===== src/rtl/urv_defs.sv =====
`default_nettype none
// ============================================================================
//  Module      : urv_defs (package)
//  Description : Shared definitions for the uRV data-memory path: load/store
//                size codes and the access-sequencer state encoding.
//  Revision    : 1.0 - initial release
// ============================================================================
package urv_defs;

    // Load/store size codes carried on x_fun_i
    localparam logic [2:0] LDST_B  = 3'b000;
    localparam logic [2:0] LDST_H  = 3'b001;
    localparam logic [2:0] LDST_L  = 3'b010;
    localparam logic [2:0] LDST_BU = 3'b100;
    localparam logic [2:0] LDST_HU = 3'b101;

    // Access sequencer states
    typedef enum logic [1:0] {
        ST_IDLE = 2'd0,
        ST_BUSY = 2'd1,
        ST_DONE = 2'd2
    } dmem_state_t;

endpackage : urv_defs
`default_nettype wire


===== src/rtl/urv_dmem_lanes.sv =====
`default_nettype none
// ============================================================================
//  Module      : urv_dmem_lanes
//  Description : Byte-lane generation for data-memory accesses. Produces the
//                byte enables, lane-replicated store data and the misaligned
//                flag from the size code and the low address bits.
//  Revision    : 1.0 - initial release
// ============================================================================
module urv_dmem_lanes
    import urv_defs::*;
(
    input  logic [2:0]  fun_i,
    input  logic [1:0]  addr_lo_i,
    input  logic [31:0] store_value_i,
    output logic [3:0]  sel_o,
    output logic [31:0] wdata_o,
    output logic        misaligned_o
);

    // Lane decode; unknown size codes are treated as full-word accesses
    always_comb begin
        sel_o        = 4'b1111;
        wdata_o      = store_value_i;
        misaligned_o = 1'b0;
        case (fun_i)
            LDST_B, LDST_BU: begin
                sel_o   = 4'b0001 << addr_lo_i;
                wdata_o = {4{store_value_i[7:0]}};
            end
            LDST_H, LDST_HU: begin
                sel_o        = addr_lo_i[1] ? 4'b1100 : 4'b0011;
                wdata_o      = {2{store_value_i[15:0]}};
                misaligned_o = addr_lo_i[0];
            end
            default: begin
                misaligned_o = |addr_lo_i;
            end
        endcase
    end

endmodule : urv_dmem_lanes
`default_nettype wire


===== src/rtl/urv_dmem_ctrl.sv =====
`default_nettype none
// ============================================================================
//  Module      : urv_dmem_ctrl
//  Description : Data-memory access sequencer. Converts an execute-stage
//                load/store into one held bus cycle, returns one-cycle done
//                pulses plus the raw load word, and flags misalignment, bus
//                errors and bus timeouts.
//  Revision    : 1.0 - initial release
// ============================================================================
module urv_dmem_ctrl
    import urv_defs::*;
#(
    parameter int unsigned g_timeout = 255
) (
    input  logic        clk_i,
    input  logic        rst_i,
    input  logic        x_valid_i,
    input  logic        x_load_i,
    input  logic        x_store_i,
    input  logic [2:0]  x_fun_i,
    input  logic [31:0] x_dm_addr_i,
    input  logic [31:0] x_store_value_i,
    output logic [31:0] bus_addr_o,
    output logic [31:0] bus_wdata_o,
    output logic [3:0]  bus_sel_o,
    output logic        bus_we_o,
    output logic        bus_cyc_o,
    input  logic        bus_ack_i,
    input  logic        bus_err_i,
    input  logic [31:0] bus_rdata_i,
    output logic [31:0] dm_data_l_o,
    output logic        dm_load_done_o,
    output logic        dm_store_done_o,
    output logic        dm_fault_o,
    output logic        dm_misaligned_o
);

    localparam logic [15:0] TIMEOUT_CYC = 16'(g_timeout);

    dmem_state_t state_q, state_d;
    logic [15:0] cnt_q, cnt_d;
    logic [31:0] bus_addr_q, bus_addr_d;
    logic [31:0] bus_wdata_q, bus_wdata_d;
    logic [3:0]  bus_sel_q, bus_sel_d;
    logic        bus_we_q, bus_we_d;
    logic        bus_cyc_q, bus_cyc_d;
    logic        is_load_q, is_load_d;
    logic [31:0] data_l_q, data_l_d;
    logic        load_done_q, load_done_d;
    logic        store_done_q, store_done_d;
    logic        fault_q, fault_d;
    logic        misaligned_q, misaligned_d;

    logic [3:0]  lane_sel;
    logic [31:0] lane_wdata;
    logic        lane_misaligned;
    logic        req;

    urv_dmem_lanes u_lanes (
        .fun_i         (x_fun_i),
        .addr_lo_i     (x_dm_addr_i[1:0]),
        .store_value_i (x_store_value_i),
        .sel_o         (lane_sel),
        .wdata_o       (lane_wdata),
        .misaligned_o  (lane_misaligned)
    );

    assign req = x_valid_i & (x_load_i | x_store_i);

    // Next-state logic: issue, hold and retire a single bus cycle
    always_comb begin
        state_d      = state_q;
        cnt_d        = cnt_q;
        bus_addr_d   = bus_addr_q;
        bus_wdata_d  = bus_wdata_q;
        bus_sel_d    = bus_sel_q;
        bus_we_d     = bus_we_q;
        bus_cyc_d    = bus_cyc_q;
        is_load_d    = is_load_q;
        data_l_d     = data_l_q;
        load_done_d  = 1'b0;
        store_done_d = 1'b0;
        fault_d      = 1'b0;
        misaligned_d = 1'b0;

        case (state_q)
            ST_IDLE: begin
                if (req) begin
                    is_load_d = x_load_i;
                    if (lane_misaligned) begin
                        // Retire immediately without touching the bus
                        state_d      = ST_DONE;
                        load_done_d  = x_load_i;
                        store_done_d = x_store_i;
                        fault_d      = 1'b1;
                        misaligned_d = 1'b1;
                        if (x_load_i) data_l_d = 32'd0;
                    end else begin
                        state_d     = ST_BUSY;
                        cnt_d       = 16'd0;
                        bus_addr_d  = {x_dm_addr_i[31:2], 2'b00};
                        bus_wdata_d = lane_wdata;
                        bus_sel_d   = lane_sel;
                        bus_we_d    = x_store_i;
                        bus_cyc_d   = 1'b1;
                    end
                end
            end

            ST_BUSY: begin
                // cyc already dropped means the timeout abort cycle
                if (bus_cyc_q && !bus_err_i && !bus_ack_i) begin
                    cnt_d = cnt_q + 16'd1;
                    if (cnt_q + 16'd1 == TIMEOUT_CYC) begin
                        bus_cyc_d = 1'b0;
                        bus_sel_d = 4'd0;
                        bus_we_d  = 1'b0;
                    end
                end else begin
                    state_d      = ST_DONE;
                    bus_cyc_d    = 1'b0;
                    bus_sel_d    = 4'd0;
                    bus_we_d     = 1'b0;
                    load_done_d  = is_load_q;
                    store_done_d = ~is_load_q;
                    if (bus_cyc_q && !bus_err_i) begin
                        if (is_load_q) data_l_d = bus_rdata_i;
                    end else begin
                        fault_d = 1'b1;
                        if (is_load_q) data_l_d = 32'd0;
                    end
                end
            end

            ST_DONE: begin
                // The request still visible here is the retiring instruction
                state_d = ST_IDLE;
            end

            default: begin
                state_d = ST_IDLE;
            end
        endcase
    end

    // State and registered-output flops with synchronous reset
    always_ff @(posedge clk_i) begin
        if (rst_i) begin
            state_q      <= ST_IDLE;
            cnt_q        <= 16'd0;
            bus_addr_q   <= 32'd0;
            bus_wdata_q  <= 32'd0;
            bus_sel_q    <= 4'd0;
            bus_we_q     <= 1'b0;
            bus_cyc_q    <= 1'b0;
            is_load_q    <= 1'b0;
            data_l_q     <= 32'd0;
            load_done_q  <= 1'b0;
            store_done_q <= 1'b0;
            fault_q      <= 1'b0;
            misaligned_q <= 1'b0;
        end else begin
            state_q      <= state_d;
            cnt_q        <= cnt_d;
            bus_addr_q   <= bus_addr_d;
            bus_wdata_q  <= bus_wdata_d;
            bus_sel_q    <= bus_sel_d;
            bus_we_q     <= bus_we_d;
            bus_cyc_q    <= bus_cyc_d;
            is_load_q    <= is_load_d;
            data_l_q     <= data_l_d;
            load_done_q  <= load_done_d;
            store_done_q <= store_done_d;
            fault_q      <= fault_d;
            misaligned_q <= misaligned_d;
        end
    end

    assign bus_addr_o      = bus_addr_q;
    assign bus_wdata_o     = bus_wdata_q;
    assign bus_sel_o       = bus_sel_q;
    assign bus_we_o        = bus_we_q;
    assign bus_cyc_o       = bus_cyc_q;
    assign dm_data_l_o     = data_l_q;
    assign dm_load_done_o  = load_done_q;
    assign dm_store_done_o = store_done_q;
    assign dm_fault_o      = fault_q;
    assign dm_misaligned_o = misaligned_q;

endmodule : urv_dmem_ctrl
`default_nettype wire

===== config.mk =====
export PLATFORM = ihp-sg13g2
export DESIGN_NAME = urv_dmem_ctrl
export DESIGN_NICKNAME = d
export VERILOG_FILES = /design/src/rtl/urv_defs.sv /design/src/rtl/urv_dmem_lanes.sv /design/src/rtl/urv_dmem_ctrl.sv
export SDC_FILE = /design/constraint.sdc
export NUM_CORES = 1
export LEC_CHECK = 0
export BUFFER_PORTS_ARGS = -buffer_cell sg13g2_buf_2
export CAP_MARGIN = 20
export CELL_PAD_IN_SITES_DETAIL_PLACEMENT = 0
export CELL_PAD_IN_SITES_GLOBAL_PLACEMENT = 2
export CORE_UTILIZATION = 36
export DETAILED_ROUTE_END_ITERATION = 6
export PLACE_DENSITY = 0.92
export SKIP_CTS_REPAIR_TIMING = 1
export SLEW_MARGIN = 0
export SYNTH_ARGS = -nofsm -noshare
export SYNTH_HDL_FRONTEND = slang
export SYNTH_HIERARCHICAL = 1
export SYNTH_SLANG_ARGS = --single-unit

===== constraint.sdc =====
create_clock -name clk_i -period 3.4 [get_ports clk_i]
set_input_delay 0 -clock clk_i [delete_from_list [all_inputs] [get_ports clk_i]]
set_output_delay 0 -clock clk_i [all_outputs]
set_load 0.01 [all_outputs]

Word-level counts from Yosys, hierarchy flattened --
Index checks and enable logic that the tools add are counted.
Storage, ports and cells: register bits 123, input port bits 106
Cells by class: add/subtract/negate cells 1, equal/unequal tests 13, shifts and indexed selects 1, multiplexer cells 46, bitwise operators 5, reduce and logical (&&, ||, !) cells 17
Operators with widths (count):
- 32-bit two-way mux | 7
- 32-bit case mux with 2 select lines | 2
- 16-bit two-way mux | 3
- 16-bit case mux with 2 select lines | 1
- 4-bit two-way mux | 5
- 16-bit by 1-bit adder with 16-bit output (second input constant) | 1
- 16-bit by 8-bit == test with 1-bit output (second input constant) | 1
- 1-bit two-way mux | 16
- 4-bit case mux with 2 select lines | 2
- 2-bit inequality test (second input constant) | 7
- 1-bit case mux with 2 select lines | 6
- 4-bit AND reduction | 2
- 2-bit OR reduction | 4
- 3-bit == test (second input constant) | 2
- 2-bit two-way mux | 3
- 6-bit AND reduction | 1
- 2-bit case mux with 2 select lines | 1
- 2-bit AND reduction | 2
- 1-bit by 2-bit << shifter with 4-bit output (first input constant) | 1
- 3-bit by 1-bit == test with 1-bit output (second input constant) | 1
- 3-bit zero test | 1
- 3-bit inequality test (second input constant) | 1
- 1-bit NOT | 3
- 3-bit AND reduction | 1
- 7 further kinds | 9

Longest topological paths before layout --
Gate-level depths: netlist of the first run.
depth after elaboration 6, depth in mapped cells 10, mapped depth without buffers 6

By module --
Netlist of the first run, hierarchy kept.
Modules (own cells, without submodules):
- urv_dmem_ctrl | instances 1, cells an instance 598, area each 10193.2 um^2
- urv_dmem_lanes | instances 1, cells an instance 55, area each 820.1 um^2

Worst setup path before layout of the first run --
Ideal clock, no wire load.
path type reg2reg, start register state_q[1], end register bus_sel_q[0] (netlist: bus_sel_o[0]), data arrival time 0.948 ns, setup slack 2.325 ns, stages on the path, launching flop included 10, clock period less this slack 1.075 ns, cell sequence dfrbpq_1 -> buf_8 -> nand2b_1 -> buf_4 -> or3_1 -> buf_4 -> nor2_2 -> a22oi_1 -> buf_4 -> o21ai_1
Between the ends: longest elaborated chain between the ends 3, elaborated cells between the ends (all ways) 8, classes of those cells 4 x eq/ne; 1 x mux; 3 x reduce/logical
RTL lines:
- start: declaration | line urv_dmem_ctrl.sv:40 | dmem_state_t state_q, state_d;
- start signal: assignment | line urv_dmem_ctrl.sv:163 | state_q <= state_d;
- 2-bit by 1-bit == test with 1-bit output / 2-bit zero test (equally long branches) | line urv_dmem_ctrl.sv:86 | case (state_q)
- 3-bit inequality test (no source line), or another cell as far along
- 4-bit AND reduction (no source line)
- end signal: assignment | line urv_dmem_ctrl.sv:167 | bus_sel_q <= bus_sel_d;
- end: declaration | line urv_dmem_ctrl.sv:44 | logic [3:0] bus_sel_q, bus_sel_d;
Several ways; a longest one is shown, not always the timed one. A chain may end at the register's enable or synchronous reset.

Worst setup path after layout of the first run --
start input port x_dm_addr_i[0], end register data_l_q[12] (netlist: dm_data_l_o[12])
Between the ends: longest elaborated chain between the ends 4
RTL lines:
- start: declaration | line urv_dmem_ctrl.sv:21 | input logic [31:0] x_dm_addr_i,
- 2-bit OR reduction | line urv_dmem_lanes.sv:36 | misaligned_o = |addr_lo_i;
- 1-bit case mux with 2 select lines (*) | line urv_dmem_lanes.sv:25 | case (fun_i)
- named net lane_misaligned | line urv_dmem_ctrl.sv:56 | logic lane_misaligned;
- 2-bit inequality test (no source line) (*)
- 6-bit AND reduction (no source line) (*)
- end signal: assignment | line urv_dmem_ctrl.sv:171 | data_l_q <= data_l_d;
- end: declaration | line urv_dmem_ctrl.sv:48 | logic [31:0] data_l_q, data_l_d;
Mark *: on every way through the listed nets, which the timed path passes. The rest lies on a longest branch.

==> impl_metrics.tcl, run 1 <==
set metrics [dict create \
    pwr-share-clk_pct 45.4 \
    grt_pass1_wl_mm 39.1 \
    numPortBuffers 208 \
    netlist_area_um2 11000 \
    fin_nets 1243 \
    avgSynthCellArea_um2 16.9 \
    viasPerCell 5.09 \
    grt_usage_pct 7.73 \
    p_leak_nw 928 \
    maxSlewViolCount 0 \
    yosysWarnings 4 \
    holdPathEnd "state_q[1]$_SDFFE_PP0P_" \
    fin_crit_ns 1.93 \
    ant_nets 0 \
    pwr-share-comb_pct 7.5 \
    synthToLayoutAreaGrowth_pct 52.8 \
    timing.hold.ws_ns 0.0168 \
    power_density_nw_per_um2 257 \
    hp-start "x_valid_i" \
    grt_start_max_net_pins 17 \
    fillers 1612 \
    htree_levels 5 \
    startpoint_type "primary input" \
    fp.dieArea_um2 44100 \
    ir_worst_vdd_uv 4380 \
    clock_path_buffers 3 \
    holdPathStages 4 \
    drv_fanout 1 \
    drc_errors 0 \
    failed_checks "max-fanout violations" \
    gp_congestion 0.591 \
    finalWorstSetupSlack_ns 1.47 \
    endpoint_kind "register" \
    fin_skew_ns 0.00660 \
    routedWlPerCell_um 24.7 \
    finalCritPeriodShare_pct 56.9 \
    initialDrtViolationCount 271 \
    r2r-start "bus_cyc_o$_SDFFE_PP0P_" \
    cp_slowest_stage_delay_ns 0.42 \
    grt_pass1_vias 5718 \
    clkSinkCount 123 \
    clk_latency_ns 0.37 \
    rows 45 \
    numCtsBuffers 49 \
    synthCells 653 \
    rrSetupSlack_ns 1.50 \
    power_mw 4.32 \
    wl_metal4_um 518 \
    multi_input_area_um2 4240 \
    yosysUniqueCellTypes 34 \
    final_util_pct 56.8 \
    slew_headroom_pct 78.8 \
    synth_seq_cells 123 \
    wl_metal2_mm 15.5 \
    vias 5805 \
    clkTransAtPathRegs_ns 0.03 \
    dp.final_hpwl_mm 20.4 \
    place_ws_ns 1.55 \
    crit_chain "dlygate4sd3_1 > buf_2 > a21oi_1 > a21oi_1 > nand4_1 > a21oi_2 > buf_1 > buf_1 > buf_1 > nand3_1 > dlygate4sd3_1 > o21ai_1" \
    drv_cap 0 \
    critical_path_arrival_ns 2.17 \
    first_pass_iters 4 \
    crit_fanout 8 \
    tns_ns 0 \
    wirelength_mm 28.2 \
    pwr-share-seq_pct 47.1 \
    power.internal_mw 3.58 \
    cts_tree "built" \
    layout-drive-gt1-share_pct 24.1 \
    cts-root-buf "buf_8" \
    die_x_um 210 \
    run_status "finished with violations" \
    metal3_length_mm 12.2 \
    power_switching_mw 0.734 \
    holdCritPathClass "in2reg" \
    cp_slowest_cell "dlygate4sd3_1" \
    coreArea_um2 29600 \
    critPathMostFrequentCell "buf_1" \
    tap_cells 0 \
    r2r_cells 10 \
    worstMarginPinSlew_ns 0.531 \
    required_ns 3.64 \
    reg2reg_to "dm_data_l_o[12]$_SDFFE_PP0P_" \
    antenna_found_initial 0 \
    setup_violations 0 \
    crit_type "in2reg" \
    ys_seq_area_share_pct 54.7 \
    rsz0062_at_grt "no" \
    ios 212 \
    finalHoldViolations 0 \
    swShare_pct 17.0 \
    clock.fmax_ghz 0.517 \
    diodes 0 \
    regArea_um2 6030 \
    gr-total-overflow 0 \
    initial_core_util_pct 37.2 \
    die_h_um 210 \
]
==> cell usage after synthesis (all sizes together) <==
| cell | n | area (µm²) |
|---|---|---|
| and3 | 2 | 25.4 |
| nand4 | 7 | 76.2 |
| nor2 | 17 | 131 |
| xor2 | 3 | 43.5 |
| mux2 | 34 | 631 |
| nor4 | 6 | 98.0 |
| a221oi | 1 | 14.5 |
| or2 | 1 | 9.07 |
| a22oi | 2 | 21.7 |
| dfrbpq | 123 | 6030 |
| nand3 | 41 | 372 |
| inv | 15 | 81.6 |
| tielo | 1 | 7.26 |
| nor2b | 4 | 36.3 |
| buf | 61 | 655 |
| nand3b | 1 | 12.7 |
| or4 | 2 | 29.0 |
| or3 | 3 | 38.1 |
| a21oi | 77 | 704 |
| o21ai | 59 | 535 |
| and2 | 5 | 45.4 |
| nand2b | 4 | 36.3 |
| nor3 | 11 | 129 |
| nand2 | 172 | 1250 |
| tiehi | 1 | 7.26 |
==> sequential cells by signal, summed over array words and instances, names as in the netlist, 2 cells and up <==
| name | count |
|---|---|
| bus_addr_o | 30 |
| bus_sel_o | 4 |
| bus_wdata_o | 32 |
| cnt_q | 16 |
| dm_data_l_o | 32 |
| state_q | 2 |
==> layout make-up <==
| class | count | area share (%) |
|---|---|---|
| inverters | 15 | 0.485 |
| flip-flops and latches | 123 | 35.8 |
| clock inverters | 5 | 0.162 |
| clock buffers | 49 | 8.94 |
| multi-input cells | 452 | 25.2 |
| tie cells | 125 | 5.39 |
| repair buffers | 371 | 24.1 |
==> per-layer routing <==
metal / global-route usage, % / up-vias / share of wire [%]
Metal1: - / 3138 / -
Metal2: 18.3 / 2580 / 55
Metal5: 0 / - / 0.028
Metal4: 0.0798 / 4 / 1.8
Metal3: 13.1 / 83 / 43
==> worst max-delay path by stage <==
stage,from,endpoint,slack (ns),cells past startpoint
final,x_dm_addr_i[0],dm_data_l_o[12]$_SDFFE_PP0P_,1.47,12
after global routing,x_dm_addr_i[0],dm_data_l_o[12]$_SDFFE_PP0P_,1.31,12
after global placement,x_fun_i[0],bus_wdata_o[0]$_SDFFE_PP0P_,1.56,10
after floorplan,state_q[1]$_SDFFE_PP0P_,bus_sel_o[0]$_SDFFE_PP0P_,2.33,9
after CTS,state_q[1]$_SDFFE_PP0P_,bus_wdata_o[21]$_SDFFE_PP0P_,1.67,7
after detailed placement,x_fun_i[0],bus_wdata_o[21]$_SDFFE_PP0P_,1.55,10
==> critical path, delay by kind of cell <==
kind                   cells  cell delay, ns
AO/OA/AOI/OAI              4            0.48
buffers and inverters      6            1.40
AND/OR/NAND/NOR            2            0.31
==> layout by cell type (no fill, tap or decap), drive strengths merged, types with 3 or more instances in the layout <==
cell type    instances
a21oi               77
and2                 5
buf                312
dfrbpq             123
dlygate4sd3        108
inv                 20
mux2                34
nand2              172
nand2b               4
nand3               41
nand4                7
nor2                17
nor2b                4
nor3                11
nor4                 6
o21ai               59
or3                  3
tiehi              123
xor2                 3
==> power groups by stage <==
| stage | combinational [mW] | sequential, mW | clock, mW |
|---|---|---|---|
| finish | 0.323 | 2.03 | 1.96 |
| global route | 0.353 | 2.04 | 2.06 |
| CTS | 0.245 | 2.04 | 1.98 |
| detailed placement | 0.244 | 2.05 | 0 |
| global placement | 0.243 | 2.05 | 0 |
| floorplan | 0.137 | 2.05 | 0 |
==> cells by family after synthesis <==
| family | count (synthesis) | share of synthesized area [%] |
|---|---|---|
| simple gates | 276 | 20.8 |
| buf+inv | 76 | 6.69 |
| mux | 34 | 5.73 |
| flops | 123 | 54.7 |
| other cells | 2 | 0.132 |
| compound gates | 139 | 11.6 |
| xor+xnor | 3 | 0.395 |
==> per-stage QoR <==
stage,cell area [µm²],cells
global route,16800,1140
finish,16800,1140
CTS,15100,1032
floorplan,11900,776
detailed placement,13500,978
global placement,13500,978
(Power assumes the default switching activity.)
==> run 2, diff against run 1 <==
CORE_UTILIZATION = 30   (was 36)
PLACE_DENSITY = 0.82   (was 0.92)
clock period = 1.6 ns   (was 3.4 ns; I/O delays follow)
==> run 2 against run 1 <==
Net effect:
- the flow finishes with violations (negative hold slack, max-fanout violations)
- global-route usage fell by 0.75 points
- clock power rose by 110%
- worst setup slack got worse by 1.3 ns
- final area rose by 0.28%
- worst hold slack got worse by 0.025 ns
- largest cell class unchanged
==> impl_metrics.tcl, run 2 (synthesis results as in run 1) <==
set metrics [dict create \
    ir_worst_vdd_uv 10400 \
    holdCritPathClass "in2reg" \
    crit_family "buffers and inverters" \
    fillers 2176 \
    fp.dieArea_um2 51300 \
    power_switching_mw 1.57 \
    grt_start_max_net_pins 17 \
    clk_latency_ns 0.36 \
    vias 5803 \
    clkTransAtPathRegs_ns 0.03 \
    swShare_pct 17.1 \
    htree_levels 5 \
    final_common_cell "buf_2" \
    finalCritPeriodShare_pct 91.5 \
    grt_pass1_vias 5742 \
    most-common-layout-cells "216 x buf_2, 172 x nand2_1, 123 x dfrbpq_1, 123 x tiehi, 102 x dlygate4sd3_1" \
    p_leak_nw 1320 \
    crit_fanout 6 \
    failed_checks "negative hold slack, max-fanout violations" \
    power_density_nw_per_um2 545 \
    routedWlPerCell_um 24.5 \
    pwr-share-clk_pct 45.4 \
    finalHoldViolations 2 \
    rsz0062_at_grt "no" \
    critPathMostFrequentCell "dlygate4sd3_1" \
    viasPerCell 5.04 \
    tap_cells 0 \
    crit_buf_inv 3 \
    initialDrtViolationCount 201 \
    clock.fmax_ghz 0.683 \
    gp_congestion 0.556 \
    timing.hold.ws_ns -0.00833 \
    multi_input_area_um2 4240 \
    die_x_um 227 \
    fin_skew_ns 0.00412 \
    grt_usage_pct 6.98 \
    numCtsBuffers 49 \
    initial_core_util_pct 30.5 \
    pwr-share-seq_pct 47.0 \
    tns_ns 0 \
    endpoint_kind "register" \
    slew_headroom_pct 87.5 \
    regArea_um2 6030 \
    layout-drive-gt1-share_pct 24.6 \
    run_status "finished with violations" \
    coreArea_um2 36100 \
    first_pass_iters 4 \
    crit_type "reg2reg" \
    fin_nets 1255 \
    pwr-share-comb_pct 7.5 \
    critical_path_arrival_ns 1.71 \
    drv_fanout 1 \
    maxSlewViolCount 0 \
    cp_slowest_stage_delay_ns 0.40 \
    startpoint_type "register" \
    fin_crit_ns 1.46 \
    drv_cap 0 \
    drc_errors 0 \
    crit_chain "inv_1 > nand4_1 > dlygate4sd3_1 > a21oi_1 > dlygate4sd3_1" \
    worstMarginPinSlew_ns 0.314 \
    antenna_found_initial 0 \
    final_cells 1152 \
    die_h_um 227 \
    cts_tree "built" \
    required_ns 1.84 \
    ios 212 \
    numPortBuffers 208 \
    diodes 0 \
    power.internal_mw 7.62 \
    clock_path_buffers 3 \
    gr-total-overflow 0 \
    setup_violations 0 \
    clkSinkCount 123 \
    ant_nets 0 \
    grt_pass1_wl_mm 40.3 \
    rows 50 \
    synthToLayoutAreaGrowth_pct 53.3 \
    placed_cells 996 \
    wirelength_mm 28.3 \
    dp.final_hpwl_mm 21.4 \
    cts-root-buf "buf_8" \
    cp_slowest_cell "dlygate4sd3_1" \
]
[run 2: path summary, 6_finish.rpt]
kind | from | end | slack, ns | depth (start not counted)
worst max-delay path | state_q[1]$_SDFFE_PP0P_ | is_load_q$_SDFFE_PP0P_ | 0.14 | 5
worst min-delay path | x_dm_addr_i[0] | bus_sel_o[3]$_SDFFE_PP0P_ | -0.008 | 5
worst max register to register | state_q[1]$_SDFFE_PP0P_ | is_load_q$_SDFFE_PP0P_ | 0.14 | 5
worst min register to register | dm_data_l_o[17]$_SDFFE_PP0P_ | dm_data_l_o[17]$_SDFFE_PP0P_ | 0.29 | 2
[run 2: power by group through the flow]
| stage | Sequential, mW | Clock [mW] | Combinational, mW |
|---|---|---|---|
| floorplan | 4.37 | 0 | 0.291 |
| global placement | 4.35 | 0 | 0.533 |
| detailed placement | 4.36 | 0 | 0.534 |
| CTS | 4.32 | 4.25 | 0.536 |
| global route | 4.33 | 4.42 | 0.764 |
| finish | 4.32 | 4.18 | 0.692 |
[run 2: tightest hold or removal path, stage by stage]
cell	delay [ns]
buf_2	0.07
nor2_1	0.09
o21ai_1	0.08
nand2_1	0.04
o21ai_1	0.04
[run 2: area by class of cell]
type,count,area share [%]
flip-flops and latches,123,35.7
multi-input cells,452,25.1
tie cells,125,5.37
inverters,15,0.484
clock buffers,49,8.91
repair buffers,383,24.3
clock inverters,5,0.161
[run 2: metrics by stage]
| stage | power (mW) | hold slack [ns] | util, % | area (µm²) | setup WS [ns] |
|---|---|---|---|---|---|
| 6_report | 9.19 | -0.00833 | 46.7 | 16900 | 0.137 |
| 5_1_grt | 9.51 | 0.00940 | 46.7 | 16900 | 0.0580 |
| 2_1_floorplan | 4.66 | 0.0956 | - | 11900 | 0.525 |
| 3_5_place_dp | 4.89 | 0.169 | 37.9 | 13700 | 0.265 |
| 4_1_cts | 9.11 | -0.229 | 42.1 | 15200 | 0.263 |
| 3_3_place_gp | 4.89 | 0.166 | 37.9 | 13700 | 0.285 |
[run 2: per-layer routing]
layer	global-route usage, %	up-vias	routed length, µm
Metal1	-	3168	-
Metal2	15.8	2603	14500
Metal3	12.4	32	13600
Metal4	0	0	181
Metal5	0	-	0
